**config.mk**
```make
export PLATFORM = asap7
export DESIGN_NAME = downscale_result_reader
export DESIGN_NICKNAME = d
export VERILOG_FILES = /design/src/rtl/downscale_result_reader.sv
export SDC_FILE = /design/constraint.sdc
export NUM_CORES = 1
export LEC_CHECK = 0
export BUFFER_PORTS_ARGS = -buffer_cell BUFx2_ASAP7_75t_R
export CAP_MARGIN = 20
export CORE_MARGIN = 2
export CORE_UTILIZATION = 30
export CORNER = WC
export DETAILED_ROUTE_END_ITERATION = 10
export PLACE_DENSITY = 0.54
export SYNTH_ARGS = -nofsm -noshare
export SYNTH_HDL_FRONTEND = slang
export SYNTH_SLANG_ARGS = --single-unit
```
**constraint.sdc**
```tcl
# times in ps, capacitances in fF
create_clock -name clk -period 510 [get_ports clk]
set_input_delay 153 -clock clk [delete_from_list [all_inputs] [get_ports clk]]
set_output_delay 153 -clock clk [all_outputs]
set_load 0.5 [all_outputs]
```
**src/rtl/downscale_result_reader.sv**
```systemverilog
// Streams the DST_W x DST_H output buffer in raster order over valid/ready.
// Optional READER_CHECKSUM_EN adds chk_sum, a 16-bit sum of transferred pixels.
module downscale_result_reader #(
   parameter int DST_W  = 16,
   parameter int DST_H  = 16,
   parameter int ADDR_W = 16
) (
   input  logic              clk,
   input  logic              rst_n,
   input  logic              start_req,
   output logic              mem_rd_en,
   output logic [ADDR_W-1:0] mem_rd_addr,
   input  logic [7:0]        mem_rd_data,
   output logic              out_valid,
   input  logic              out_ready,
   output logic [7:0]        out_data,
   output logic              out_last,
   output logic              out_eol,
   output logic              busy,
   output logic              done
`ifdef READER_CHECKSUM_EN
   ,
   output logic [15:0]       chk_sum
`endif
);

   localparam int NPIX  = DST_W * DST_H;
   localparam int COL_W = (DST_W > 1) ? $clog2(DST_W) : 1;
   localparam logic [ADDR_W:0]  NPIX_W   = (ADDR_W+1)'(NPIX);
   localparam logic [ADDR_W:0]  LAST_IDX = (ADDR_W+1)'(NPIX - 1);
   localparam logic [COL_W-1:0] LAST_COL = COL_W'(DST_W - 1);

   typedef enum logic [1:0] {
      S_IDLE,
      S_RUN,
      S_DRAIN,
      S_FIN
   } state_t;

   state_t            state_q, state_d;
   logic [ADDR_W:0]   rd_ptr_q;
   logic [COL_W-1:0]  col_q;
   logic              inflight_q;
   logic              inf_last_q;
   logic              inf_eol_q;
   logic [9:0]        fifo_q [2];
   logic              wp_q;
   logic              rp_q;
   logic [1:0]        count_q;
   logic              issue;
   logic              pop;
   logic [2:0]        occ;
   logic [9:0]        head;

   // Occupancy counts the read in flight so the FIFO can never overflow.
   assign occ       = {1'b0, count_q} + {2'b00, inflight_q};
   assign out_valid = (count_q != 2'd0);
   assign pop       = out_valid & out_ready;
   assign head      = fifo_q[rp_q];
   assign out_data  = out_valid ? head[9:2] : 8'd0;
   assign out_last  = out_valid & head[1];
   assign out_eol   = out_valid & head[0];

   assign mem_rd_en   = issue;
   assign mem_rd_addr = rd_ptr_q[ADDR_W-1:0];
   assign busy        = (state_q == S_RUN) || (state_q == S_DRAIN);
   assign done        = (state_q == S_FIN);

   always_comb begin
      state_d = state_q;
      issue   = 1'b0;
      unique case (state_q)
         S_IDLE: begin
            if (start_req) state_d = S_RUN;
         end
         S_RUN: begin
            if ((rd_ptr_q < NPIX_W) &&
                ((occ < 3'd2) || (pop && occ == 3'd2)))
               issue = 1'b1;
            if (issue && rd_ptr_q == LAST_IDX) state_d = S_DRAIN;
         end
         S_DRAIN: begin
            if ((occ == 3'd0) || (occ == 3'd1 && pop)) state_d = S_FIN;
         end
         S_FIN: begin
            state_d = S_IDLE;
         end
         default: state_d = S_IDLE;
      endcase
   end

   always_ff @(posedge clk) begin
      if (!rst_n) begin
         state_q    <= S_IDLE;
         rd_ptr_q   <= '0;
         col_q      <= '0;
         inflight_q <= 1'b0;
         inf_last_q <= 1'b0;
         inf_eol_q  <= 1'b0;
         fifo_q[0]  <= '0;
         fifo_q[1]  <= '0;
         wp_q       <= 1'b0;
         rp_q       <= 1'b0;
         count_q    <= 2'd0;
      end else begin
         state_q    <= state_d;
         inflight_q <= issue;
         if (state_q == S_IDLE && start_req) begin
            rd_ptr_q <= '0;
            col_q    <= '0;
         end else if (issue) begin
            rd_ptr_q   <= rd_ptr_q + 1'b1;
            col_q      <= (col_q == LAST_COL) ? '0 : col_q + 1'b1;
            inf_last_q <= (rd_ptr_q == LAST_IDX);
            inf_eol_q  <= (col_q == LAST_COL);
         end
         // Flags travel with the pixel so the head is self-describing.
         if (inflight_q) begin
            fifo_q[wp_q] <= {mem_rd_data, inf_last_q, inf_eol_q};
            wp_q         <= ~wp_q;
         end
         if (pop) rp_q <= ~rp_q;
         unique case ({inflight_q, pop})
            2'b10:   count_q <= count_q + 2'd1;
            2'b01:   count_q <= count_q - 2'd1;
            default: count_q <= count_q;
         endcase
      end
   end

`ifdef READER_CHECKSUM_EN
   always_ff @(posedge clk) begin
      if (!rst_n)
         chk_sum <= 16'd0;
      else if (state_q == S_IDLE && start_req)
         chk_sum <= 16'd0;
      else if (pop)
         chk_sum <= chk_sum + {8'd0, out_data};
   end
`endif

endmodule
```
==> flow_metrics.env, run 1 <==
export IMPL_status="finished, final reports clean"
export IMPL_required_ps=357
export IMPL_finalCritPeriodShare=0.993
export IMPL_fmax_mhz=1970
export IMPL_cts_made_buffers=5
export IMPL_die_h_um=14.8
export IMPL_r2r_slack_ps=82
export IMPL_cp_buffers_inverters=1
export IMPL_synth_cell_types=27
export IMPL_leakagePower_nw=525
export IMPL_vias_per_cell=5.76
export IMPL_globalRoute_totalOverflow=0
export IMPL_crit_path_top_delay_cell="DFFHQNx1"
export IMPL_crit_type="reg2out"
export IMPL_synth_compound_area_frac=0.178
export IMPL_yosysTopAreaCell="DFFHQNx1"
export IMPL_grt_total_usage=0.0349
export IMPL_crit_end="mem_rd_en"
export IMPL_synth_top_area_frac=0.421
export IMPL_r2r_start="rd_ptr_q[13]"
export IMPL_ios=42
export IMPL_finalCriticalPeriod_ps=507
export IMPL_cp_top_family="simple AND/OR/NAND/NOR gates"
export IMPL_dpl_cell_area_um2=37.7
export IMPL_port_buffers=41
export IMPL_holdWs_ps=81.1
export IMPL_root_buffer="BUFx4"
export IMPL_h_tree_depth=2
export IMPL_grt_max_degree=21
export IMPL_r2r_end="inf_eol_q"
export IMPL_die_width_um=14.8
export IMPL_synth_seq_area_share=0.421
export IMPL_gp_congestion=0.514
export IMPL_p_comb_frac=0.099
export IMPL_synth_adder_area_share=0
export IMPL_synth_area_leaders="DFFHQNx1 (42%), BUFx2 (7.8%), AND3x1 (6.7%)"
export IMPL_coreArea_um2=113
export IMPL_total_power_uw=162
export IMPL_path_cells="AND4x2 > AND3x4 > AND3x1 > BUFx3"
export IMPL_syn_area_um2=35.3
export IMPL_grt_first_pass_wirelength_um=1020
export IMPL_drive_gt1_frac=0.387
export IMPL_wirelength_um=659
export IMPL_netlist_instances=287
export IMPL_maxCapViolCount=0
export IMPL_diodes=0
export IMPL_final_area_um2=39.7
export IMPL_clk_path_buf_depth=2
export IMPL_synth_comb_area_leader="simple AND/OR/NAND/NOR gates"
export IMPL_powerDensity_mw_per_mm2=4080
export IMPL_drcViolationCount=0
export IMPL_tightest_slew_ps=121
export IMPL_ys_ff_latch=51
export IMPL_start_util=0.312
export IMPL_area_growth_pct=12.4
export IMPL_synth_simple_area_share=0.209
export IMPL_cts_sinks=51
export IMPL_peakVddDrop_v=0.00142
export IMPL_critPathLaunch="rd_ptr_q[13]"
export IMPL_syn_nets=299
export IMPL_utilization=0.351
export IMPL_cp_depth=4
export IMPL_design_die_area_um2=220
export IMPL_dr_first_iter_drc_count=35
export IMPL_cp_start_kind="flip-flop"
export IMPL_reg2regPathDepth=6
export IMPL_critical_path_endpoint_type="output pin"
export IMPL_avgSynthCellArea_um2=0.123
export IMPL_swShare=0.235
export IMPL_critPathArrivalTime_ps=354
export IMPL_placed_cells=372
export IMPL_hold_class="reg2reg"
export IMPL_layoutNonFillerInstCount=391
export IMPL_nets=324
export IMPL_postRouteAntennaNets=0
export IMPL_power_frac_clock=0.304
export IMPL_ys_warn_count=1
export IMPL_setup_viol=0
export IMPL_cts_tree="done"
export IMPL_vias=2251
export IMPL_path_clk_slew_ps=42
export IMPL_dp_hpwl_um=477
export IMPL_avgRoutedWirePerCell_um=1.69
export IMPL_switchingPower_uw=38.1
export IMPL_seq_power_share=0.597
export IMPL_slew_limit_headroom=0.621
export IMPL_synth_top_cells_by_count="DFFHQNx1 (51), INVx1 (51), BUFx2 (38), AND3x1 (27), NAND2x1 (18)"
export IMPL_first_pass_iters=2
export IMPL_drv_slew=0
export IMPL_fp_row_count=39
export IMPL_p_int_uw=124
export IMPL_synthXorXnorAreaFrac=0.0318
export IMPL_insertion_delay_ps=83
export IMPL_synth_ff_type="DFFHQNx1"
export IMPL_synthArstFlopShare=0
export IMPL_grt_pass1_vias=2054
export IMPL_crit_fanout=3
export IMPL_max_stage_delay_ps=90
export IMPL_rsz0062_at_grt="true"
export IMPL_hold_viol=0
export IMPL_skew_ps=5.82
-- sequential cells by signal, summed over array words and instances, names as in the netlist, named ones only --
register and cells:
fifo_q 20, col_q 4, rp_q 1, state_q 2, wp_q 1, inf_last_q 1
inf_eol_q 1, inflight_q 1, rd_ptr_q 17, count_q 2
-- area by class of cell --
| cell class | instances | area (um2) |
|---|---|---|
| Timing Repair Buffer | 59 | 4.37 |
| Clock buffer | 8 | 0.816 |
| Sequential cell | 51 | 14.9 |
| Multi-Input combinational cell | 144 | 15.1 |
| Tap cell | 78 | 2.27 |
| Inverter | 51 | 2.23 |
| Fill cell | 580 | 73.5 |
-- worst reg2reg max path, stage by stage (launching register included) --
cell      delay, ps
DFFHQNx1         90
AND4x2           63
AND3x4           45
AND3x1           42
BUFx2            69
AND3x1           63
OA21x2           37
-- layer usage --
layer / wire length [um] / track usage / vias up
M7: 0 / 0 / -
M6: 0 / 0 / 0
M5: 21 / 0.0107 / 0
M4: 54 / 0.0196 / 26
M3: 289 / 0.0624 / 75
M2: 294 / 0.0788 / 1197
M1: - / - / 953
-- through the flow --
step	setup TNS (ps)	worst slack (ps)
2_1_floorplan	-13.4	-13.4
3_3_place_gp	0	12.3
3_5_place_dp	0	9.40
4_1_cts	-6.10	-6.10
5_1_grt	-10.3	-10.3
6_report	0	3.46
-- how the worst min path moves through the flow --
stage                     slack [ps]           end  cells after the start    startpoint
after floorplan                   77  rd_ptr_q[16]                      1  rd_ptr_q[16]
after global placement            80  rd_ptr_q[16]                      1  rd_ptr_q[16]
after detailed placement          80  rd_ptr_q[16]                      1  rd_ptr_q[16]
after CTS                         82  rd_ptr_q[16]                      1  rd_ptr_q[16]
after global routing              85  rd_ptr_q[16]                      1  rd_ptr_q[16]
final                             81  rd_ptr_q[16]                      1  rd_ptr_q[16]
-- what timing repair did --
action	in CTS	in global routing
resized for setup	3	4
setup buffers	4	6
hold buffers	0	0
pin swaps	1	3
endpoints found under the setup margin	11	11
cloned	0	1
-- cell families (layout without fill, tap and decap cells) --
| kind of cell | count (synthesis) | in the layout |
|---|---|---|
| DFF | 51 | 51 |
| xor gates and xnor gates | 7 | 7 |
| AOI/OAI and AO/OA | 56 | 56 |
| buffers and inverters | 93 | 118 |
| and+or+nand+nor | 80 | 81 |
-- power by group through the flow --
stage	combinational (mW)	sequential [mW]	clock [mW]
after global placement	0.0153	0.101	0
final	0.0160	0.0968	0.0493
after floorplan	0.0132	0.101	0
after CTS	0.0157	0.0968	0.0503
after detailed placement	0.0154	0.101	0
after global routing	0.0171	0.0969	0.0533
-- placed cells by master, fill, tap and decap left out, drive strengths merged --
master,n
BUF,67
INV,51
DFFHQN,51
AND3,29
NAND2,19
AO21,13
AND2,13
OA21,12
OA211,12
AO22,10
NOR2,6
AOI21,5
XNOR2,5
AND4,5
OR3,3
AOI211,3
XOR2,2
NOR3,2
AND5,2
OR4,1
AO32,1
OR2,1
No activity file was read; power rests on OpenSTA's default activity.
==> inputs of run 2 (changes only) <==
PLACE_DENSITY = default   (was 0.54)
==> flow_metrics.env, run 2 (synthesis gave the netlist of run 1 again) <==
export IMPL_area_growth_pct=12.2
export IMPL_port_buffers=41
export IMPL_hold_class="reg2reg"
export IMPL_powerDensity_mw_per_mm2=4180
export IMPL_drive_gt1_frac=0.381
export IMPL_finalCriticalPeriod_ps=509
export IMPL_fillCellCount=554
export IMPL_peakVddDrop_v=0.00179
export IMPL_dp_hpwl_um=476
export IMPL_critPathArrivalTime_ps=356
export IMPL_globalRoute_totalOverflow=0
export IMPL_postRouteAntennaNets=0
export IMPL_wirelength_um=653
export IMPL_layout_setup_ws_ps=1.50
export IMPL_rsz0062_at_grt="true"
export IMPL_reg_top3="fifo_q (20), rd_ptr_q (17), col_q (4)"
export IMPL_first_pass_iters=2
export IMPL_required_ps=357
export IMPL_vias_per_cell=5.83
export IMPL_start_util=0.312
export IMPL_cts_made_buffers=5
export IMPL_vias=2262
export IMPL_insertion_delay_ps=85
export IMPL_crit_fanout=4
export IMPL_skew_ps=7.27
export IMPL_tightest_slew_ps=121
export IMPL_final_cell_mix="BUFx2 (53), INVx1 (51), DFFHQNx1 (51)"
export IMPL_critical_path_endpoint_type="output pin"
export IMPL_setup_viol=0
export IMPL_leakagePower_nw=525
export IMPL_h_tree_depth=2
export IMPL_dr_first_iter_drc_count=39
export IMPL_root_buffer="BUFx4"
export IMPL_cp_start_kind="flip-flop"
export IMPL_slew_limit_headroom=0.620
export IMPL_cts_tree="done"
export IMPL_ios=42
export IMPL_diodes=0
export IMPL_design_die_area_um2=220
export IMPL_coreArea_um2=113
export IMPL_dpl_cell_area_um2=37.7
export IMPL_min_path_cells=1
export IMPL_grt_pass1_vias=2089
export IMPL_status="finished, final reports clean"
export IMPL_finalCritPeriodShare=0.997
export IMPL_crit_type="reg2out"
export IMPL_nets=321
export IMPL_final_area_um2=39.6
export IMPL_die_width_um=14.8
export IMPL_dpl_worst_slack_ps=9.30
export IMPL_maxCapViolCount=0
export IMPL_clk_path_buf_depth=2
export IMPL_die_h_um=14.8
export IMPL_gp_congestion=0.509
export IMPL_grt_max_degree=21
export IMPL_reg2regPathDepth=6
export IMPL_largest_reg_flops=20
export IMPL_avgRoutedWirePerCell_um=1.68
export IMPL_largest_register="fifo_q"
export IMPL_grt_first_pass_wirelength_um=1030
export IMPL_hold_viol=0
export IMPL_drv_slew=0
export IMPL_cts_sinks=51
export IMPL_path_clk_slew_ps=43
export IMPL_grt_total_usage=0.0353
export IMPL_fp_row_count=39
export IMPL_final_common_cell="BUFx2"
export IMPL_drcViolationCount=0
export IMPL_fmax_mhz=1970
## run 2: cell count changes in the layout (fill, tap and decap cells not counted), sizes merged
cell  change
INV       +1
BUF       -4
## run 2: layer usage
metal	up-vias	track usage	wire length (um)
M1	947	-	-
M2	1198	0.0767	278
M3	98	0.0655	297
M4	19	0.0197	57
M5	0	0.0111	19
M6	0	0	0
M7	-	0	0
## run 2: report_power, final
group          total (mW)  switching, mW  internal [mW]
registers          0.0968        0.00153         0.0951
logic              0.0160        0.00817        0.00743
clock network      0.0529         0.0291         0.0238
total               0.166         0.0388          0.126
## run 2: area by class of cell
type | count | area [um2] | share of cell area
multi-input cells | 144 | 15.1 | 0.382
flip-flops and latches | 51 | 14.9 | 0.375
repair buffers | 56 | 4.21 | 0.106
well taps | 78 | 2.27 | 0.0574
inverters | 51 | 2.23 | 0.0563
clock buffers | 7 | 0.831 | 0.0210
clock inverters | 1 | 0.0729 | 0.00184
## run 2: stage by stage
stage           util  setup TNS, ps  std cells  hold slack (ps)  total power [mW]
2_1_floorplan      -          -13.4        287             77.2             0.114
3_3_place_gp   0.333              0        371             79.6             0.116
3_5_place_dp   0.333              0        371             80.8             0.116
4_1_cts        0.345          -2.45        381             81.5             0.166
5_1_grt        0.350          -13.8        388             86.1             0.171
6_report       0.350              0        388             80.3             0.166
## run 2: final timing paths
check	startpoint	endpoint	slack (ps)
min	rd_ptr_q[16]	rd_ptr_q[16]	80
max reg2reg	count_q[1]	inf_eol_q	85
min reg2reg	rd_ptr_q[16]	rd_ptr_q[16]	80
max	count_q[1]	mem_rd_en	1
## run 2: worst max-delay path, cell delays in order (launching register included)
cell      delay, ps
DFFHQNx1        105
AO21x1           45
OA211x2          61
AND3x1           32
BUFx3            29
## run 2: what timing repair did
action / CTS / global route
setup buffers: 2 / 6
cloned: 0 / 1
pin swaps: 1 / 2
endpoints found under the hold margin: 0 / 0
hold buffers: 0 / 0
setup endpoints to repair: 11 / 11
gates resized for setup: 4 / 3
==> inputs of run 3 (changes only) <==
CELL_PAD_IN_SITES_DETAIL_PLACEMENT = 1   (was default)
CELL_PAD_IN_SITES_GLOBAL_PLACEMENT = 2   (was default)
CORE_ASPECT_RATIO = 0.8   (was default)
PLACE_DENSITY_LB_ADDON = 0.1   (was default)
==> flow_metrics.env, run 3 (synthesis gave the netlist of run 1 again) <==
export IMPL_status="complete, but fails checks"
export IMPL_violations="setup timing"
export IMPL_fp_row_count=35
export IMPL_cp_buffers_inverters=1
export IMPL_setup_viol=1
export IMPL_holdWs_ps=80.2
export IMPL_grt_busiest_layer="M2"
export IMPL_cts_tree="done"
export IMPL_nets=323
export IMPL_largest_register="fifo_q"
export IMPL_total_power_uw=164
export IMPL_gp_congestion=0.522
export IMPL_port_buffers=41
export IMPL_cts_sinks=51
export IMPL_skew_ps=5.16
export IMPL_die_h_um=13.7
export IMPL_avgRoutedWirePerCell_um=1.85
export IMPL_h_tree_depth=2
export IMPL_design_die_area_um2=221
export IMPL_vias=2283
export IMPL_hold_viol=0
export IMPL_vias_per_cell=5.98
export IMPL_leakagePower_nw=525
export IMPL_reg_top3="fifo_q (20), rd_ptr_q (17), col_q (4)"
export IMPL_final_common_cell="BUFx2"
export IMPL_die_width_um=16.1
export IMPL_fmax_mhz=1930
export IMPL_crit_path_top_delay_cell="DFFHQNx1"
export IMPL_powerDensity_mw_per_mm2=4150
export IMPL_layoutNonFillerInstCount=382
export IMPL_utilization=0.347
export IMPL_dpl_cell_area_um2=37.5
export IMPL_critical_path_endpoint_type="output pin"
export IMPL_cp_start_kind="flip-flop"
export IMPL_tightest_slew_ps=133
export IMPL_cts_made_buffers=5
export IMPL_critPathArrivalTime_ps=364
export IMPL_drive_gt1_frac=0.385
export IMPL_cp_top_family="compound AO/OA/AOI/OAI gates"
export IMPL_ios=42
export IMPL_placed_cells=363
export IMPL_crit_fanout=4
export IMPL_largest_reg_flops=20
export IMPL_dp_hpwl_um=512
export IMPL_finalCritPeriodShare=1.01
export IMPL_wirelength_um=707
export IMPL_grt_pass1_vias=2233
export IMPL_max_stage_delay_ps=103
export IMPL_clk_path_buf_depth=2
export IMPL_grtUsagem2=0.0909
export IMPL_final_cell_mix="BUFx2 (55), INVx1 (51), DFFHQNx1 (51)"
export IMPL_rsz0062_at_grt="true"
export IMPL_coreArea_um2=114
export IMPL_dr_first_iter_drc_count=41
export IMPL_diodes=0
export IMPL_crit_type="reg2out"
export IMPL_required_ps=357
export IMPL_grt_total_usage=0.0393
export IMPL_drcViolationCount=0
export IMPL_grt_max_degree=21
export IMPL_globalRoute_totalOverflow=0
export IMPL_first_pass_iters=2
export IMPL_slew_limit_headroom=0.585
export IMPL_postRouteAntennaNets=0
export IMPL_start_util=0.310
export IMPL_hold_class="reg2reg"
export IMPL_grt_m4_usage=0.0150
export IMPL_grt_first_pass_wirelength_um=1110
export IMPL_area_growth_pct=11.8
export IMPL_r2r_slack_ps=101
export IMPL_layout_setup_ws_ps=-7.42
export IMPL_maxCapViolCount=0
export IMPL_finalCriticalPeriod_ps=517
export IMPL_grtUsagem3=0.0712
export IMPL_insertion_delay_ps=85
export IMPL_peakVddDrop_v=0.00124
export IMPL_drv_slew=0
export IMPL_final_area_um2=39.5
export IMPL_path_clk_slew_ps=42
export IMPL_root_buffer="BUFx4"
export IMPL_path_cells="AO21x1 > OA211x2 > AND3x4 > BUFx6f"
==> run 3: cell type report <==
cell class / count / area (um2)
clock buffer: 8 / 0.816
fill: 683 / 74.3
inverter: 51 / 2.23
multi-input combinational: 143 / 15.1
sequential: 51 / 14.9
tap: 70 / 2.04
timing repair buffer: 59 / 4.43
==> run 3: per-stage QoR <==
stage | setup slack, ps | setup TNS [ps]
after floorplan | -13.4 | -13.4
after detailed placement | 8.64 | 0
final | -7.42 | -7.42
after global routing | -20.1 | -111
after global placement | 9.90 | 0
after CTS | -13.8 | -13.8
==> run 3: timing repair <==
item                                    CTS  global route
setup buffers                             6             5
hold buffers                              0             0
endpoints found under the setup margin   11            11
gates cloned                              0             0
resized for setup                         4             3
pin swaps                                 1             3
==> run 3: per-layer routing <==
| metal | wire length, um | vias to the layer above |
|---|---|---|
| M3 | 307 | 72 |
| M1 | - | 950 |
| M5 | 29 | 0 |
| M2 | 335 | 1222 |
| M6 | 0 | 0 |
| M4 | 34 | 39 |
| M7 | 0 | - |
==> run 3: worst register-to-register path, delay by kind of cell (launching register included) <==
family	cells	stage delay (ps)
and+or+nand+nor	4	213
AOI/OAI and AO/OA	1	37
DFF	1	87
buffers and inverters	1	53
==> run 3: worst paths after layout <==
kind,startpoint,end,cells after the start
setup / recovery,inflight_q,mem_rd_en,4
hold / removal,rd_ptr_q[16],rd_ptr_q[16],1
hold reg to reg,rd_ptr_q[16],rd_ptr_q[16],1
setup reg to reg,rd_ptr_q[12],inf_eol_q,6
==> run 3: where the power goes <==
| group | internal [mW] | switching [mW] |
|---|---|---|
| clock | 0.0210 | 0.0293 |
| combinational | 0.00784 | 0.00846 |
| sequential | 0.0951 | 0.00146 |
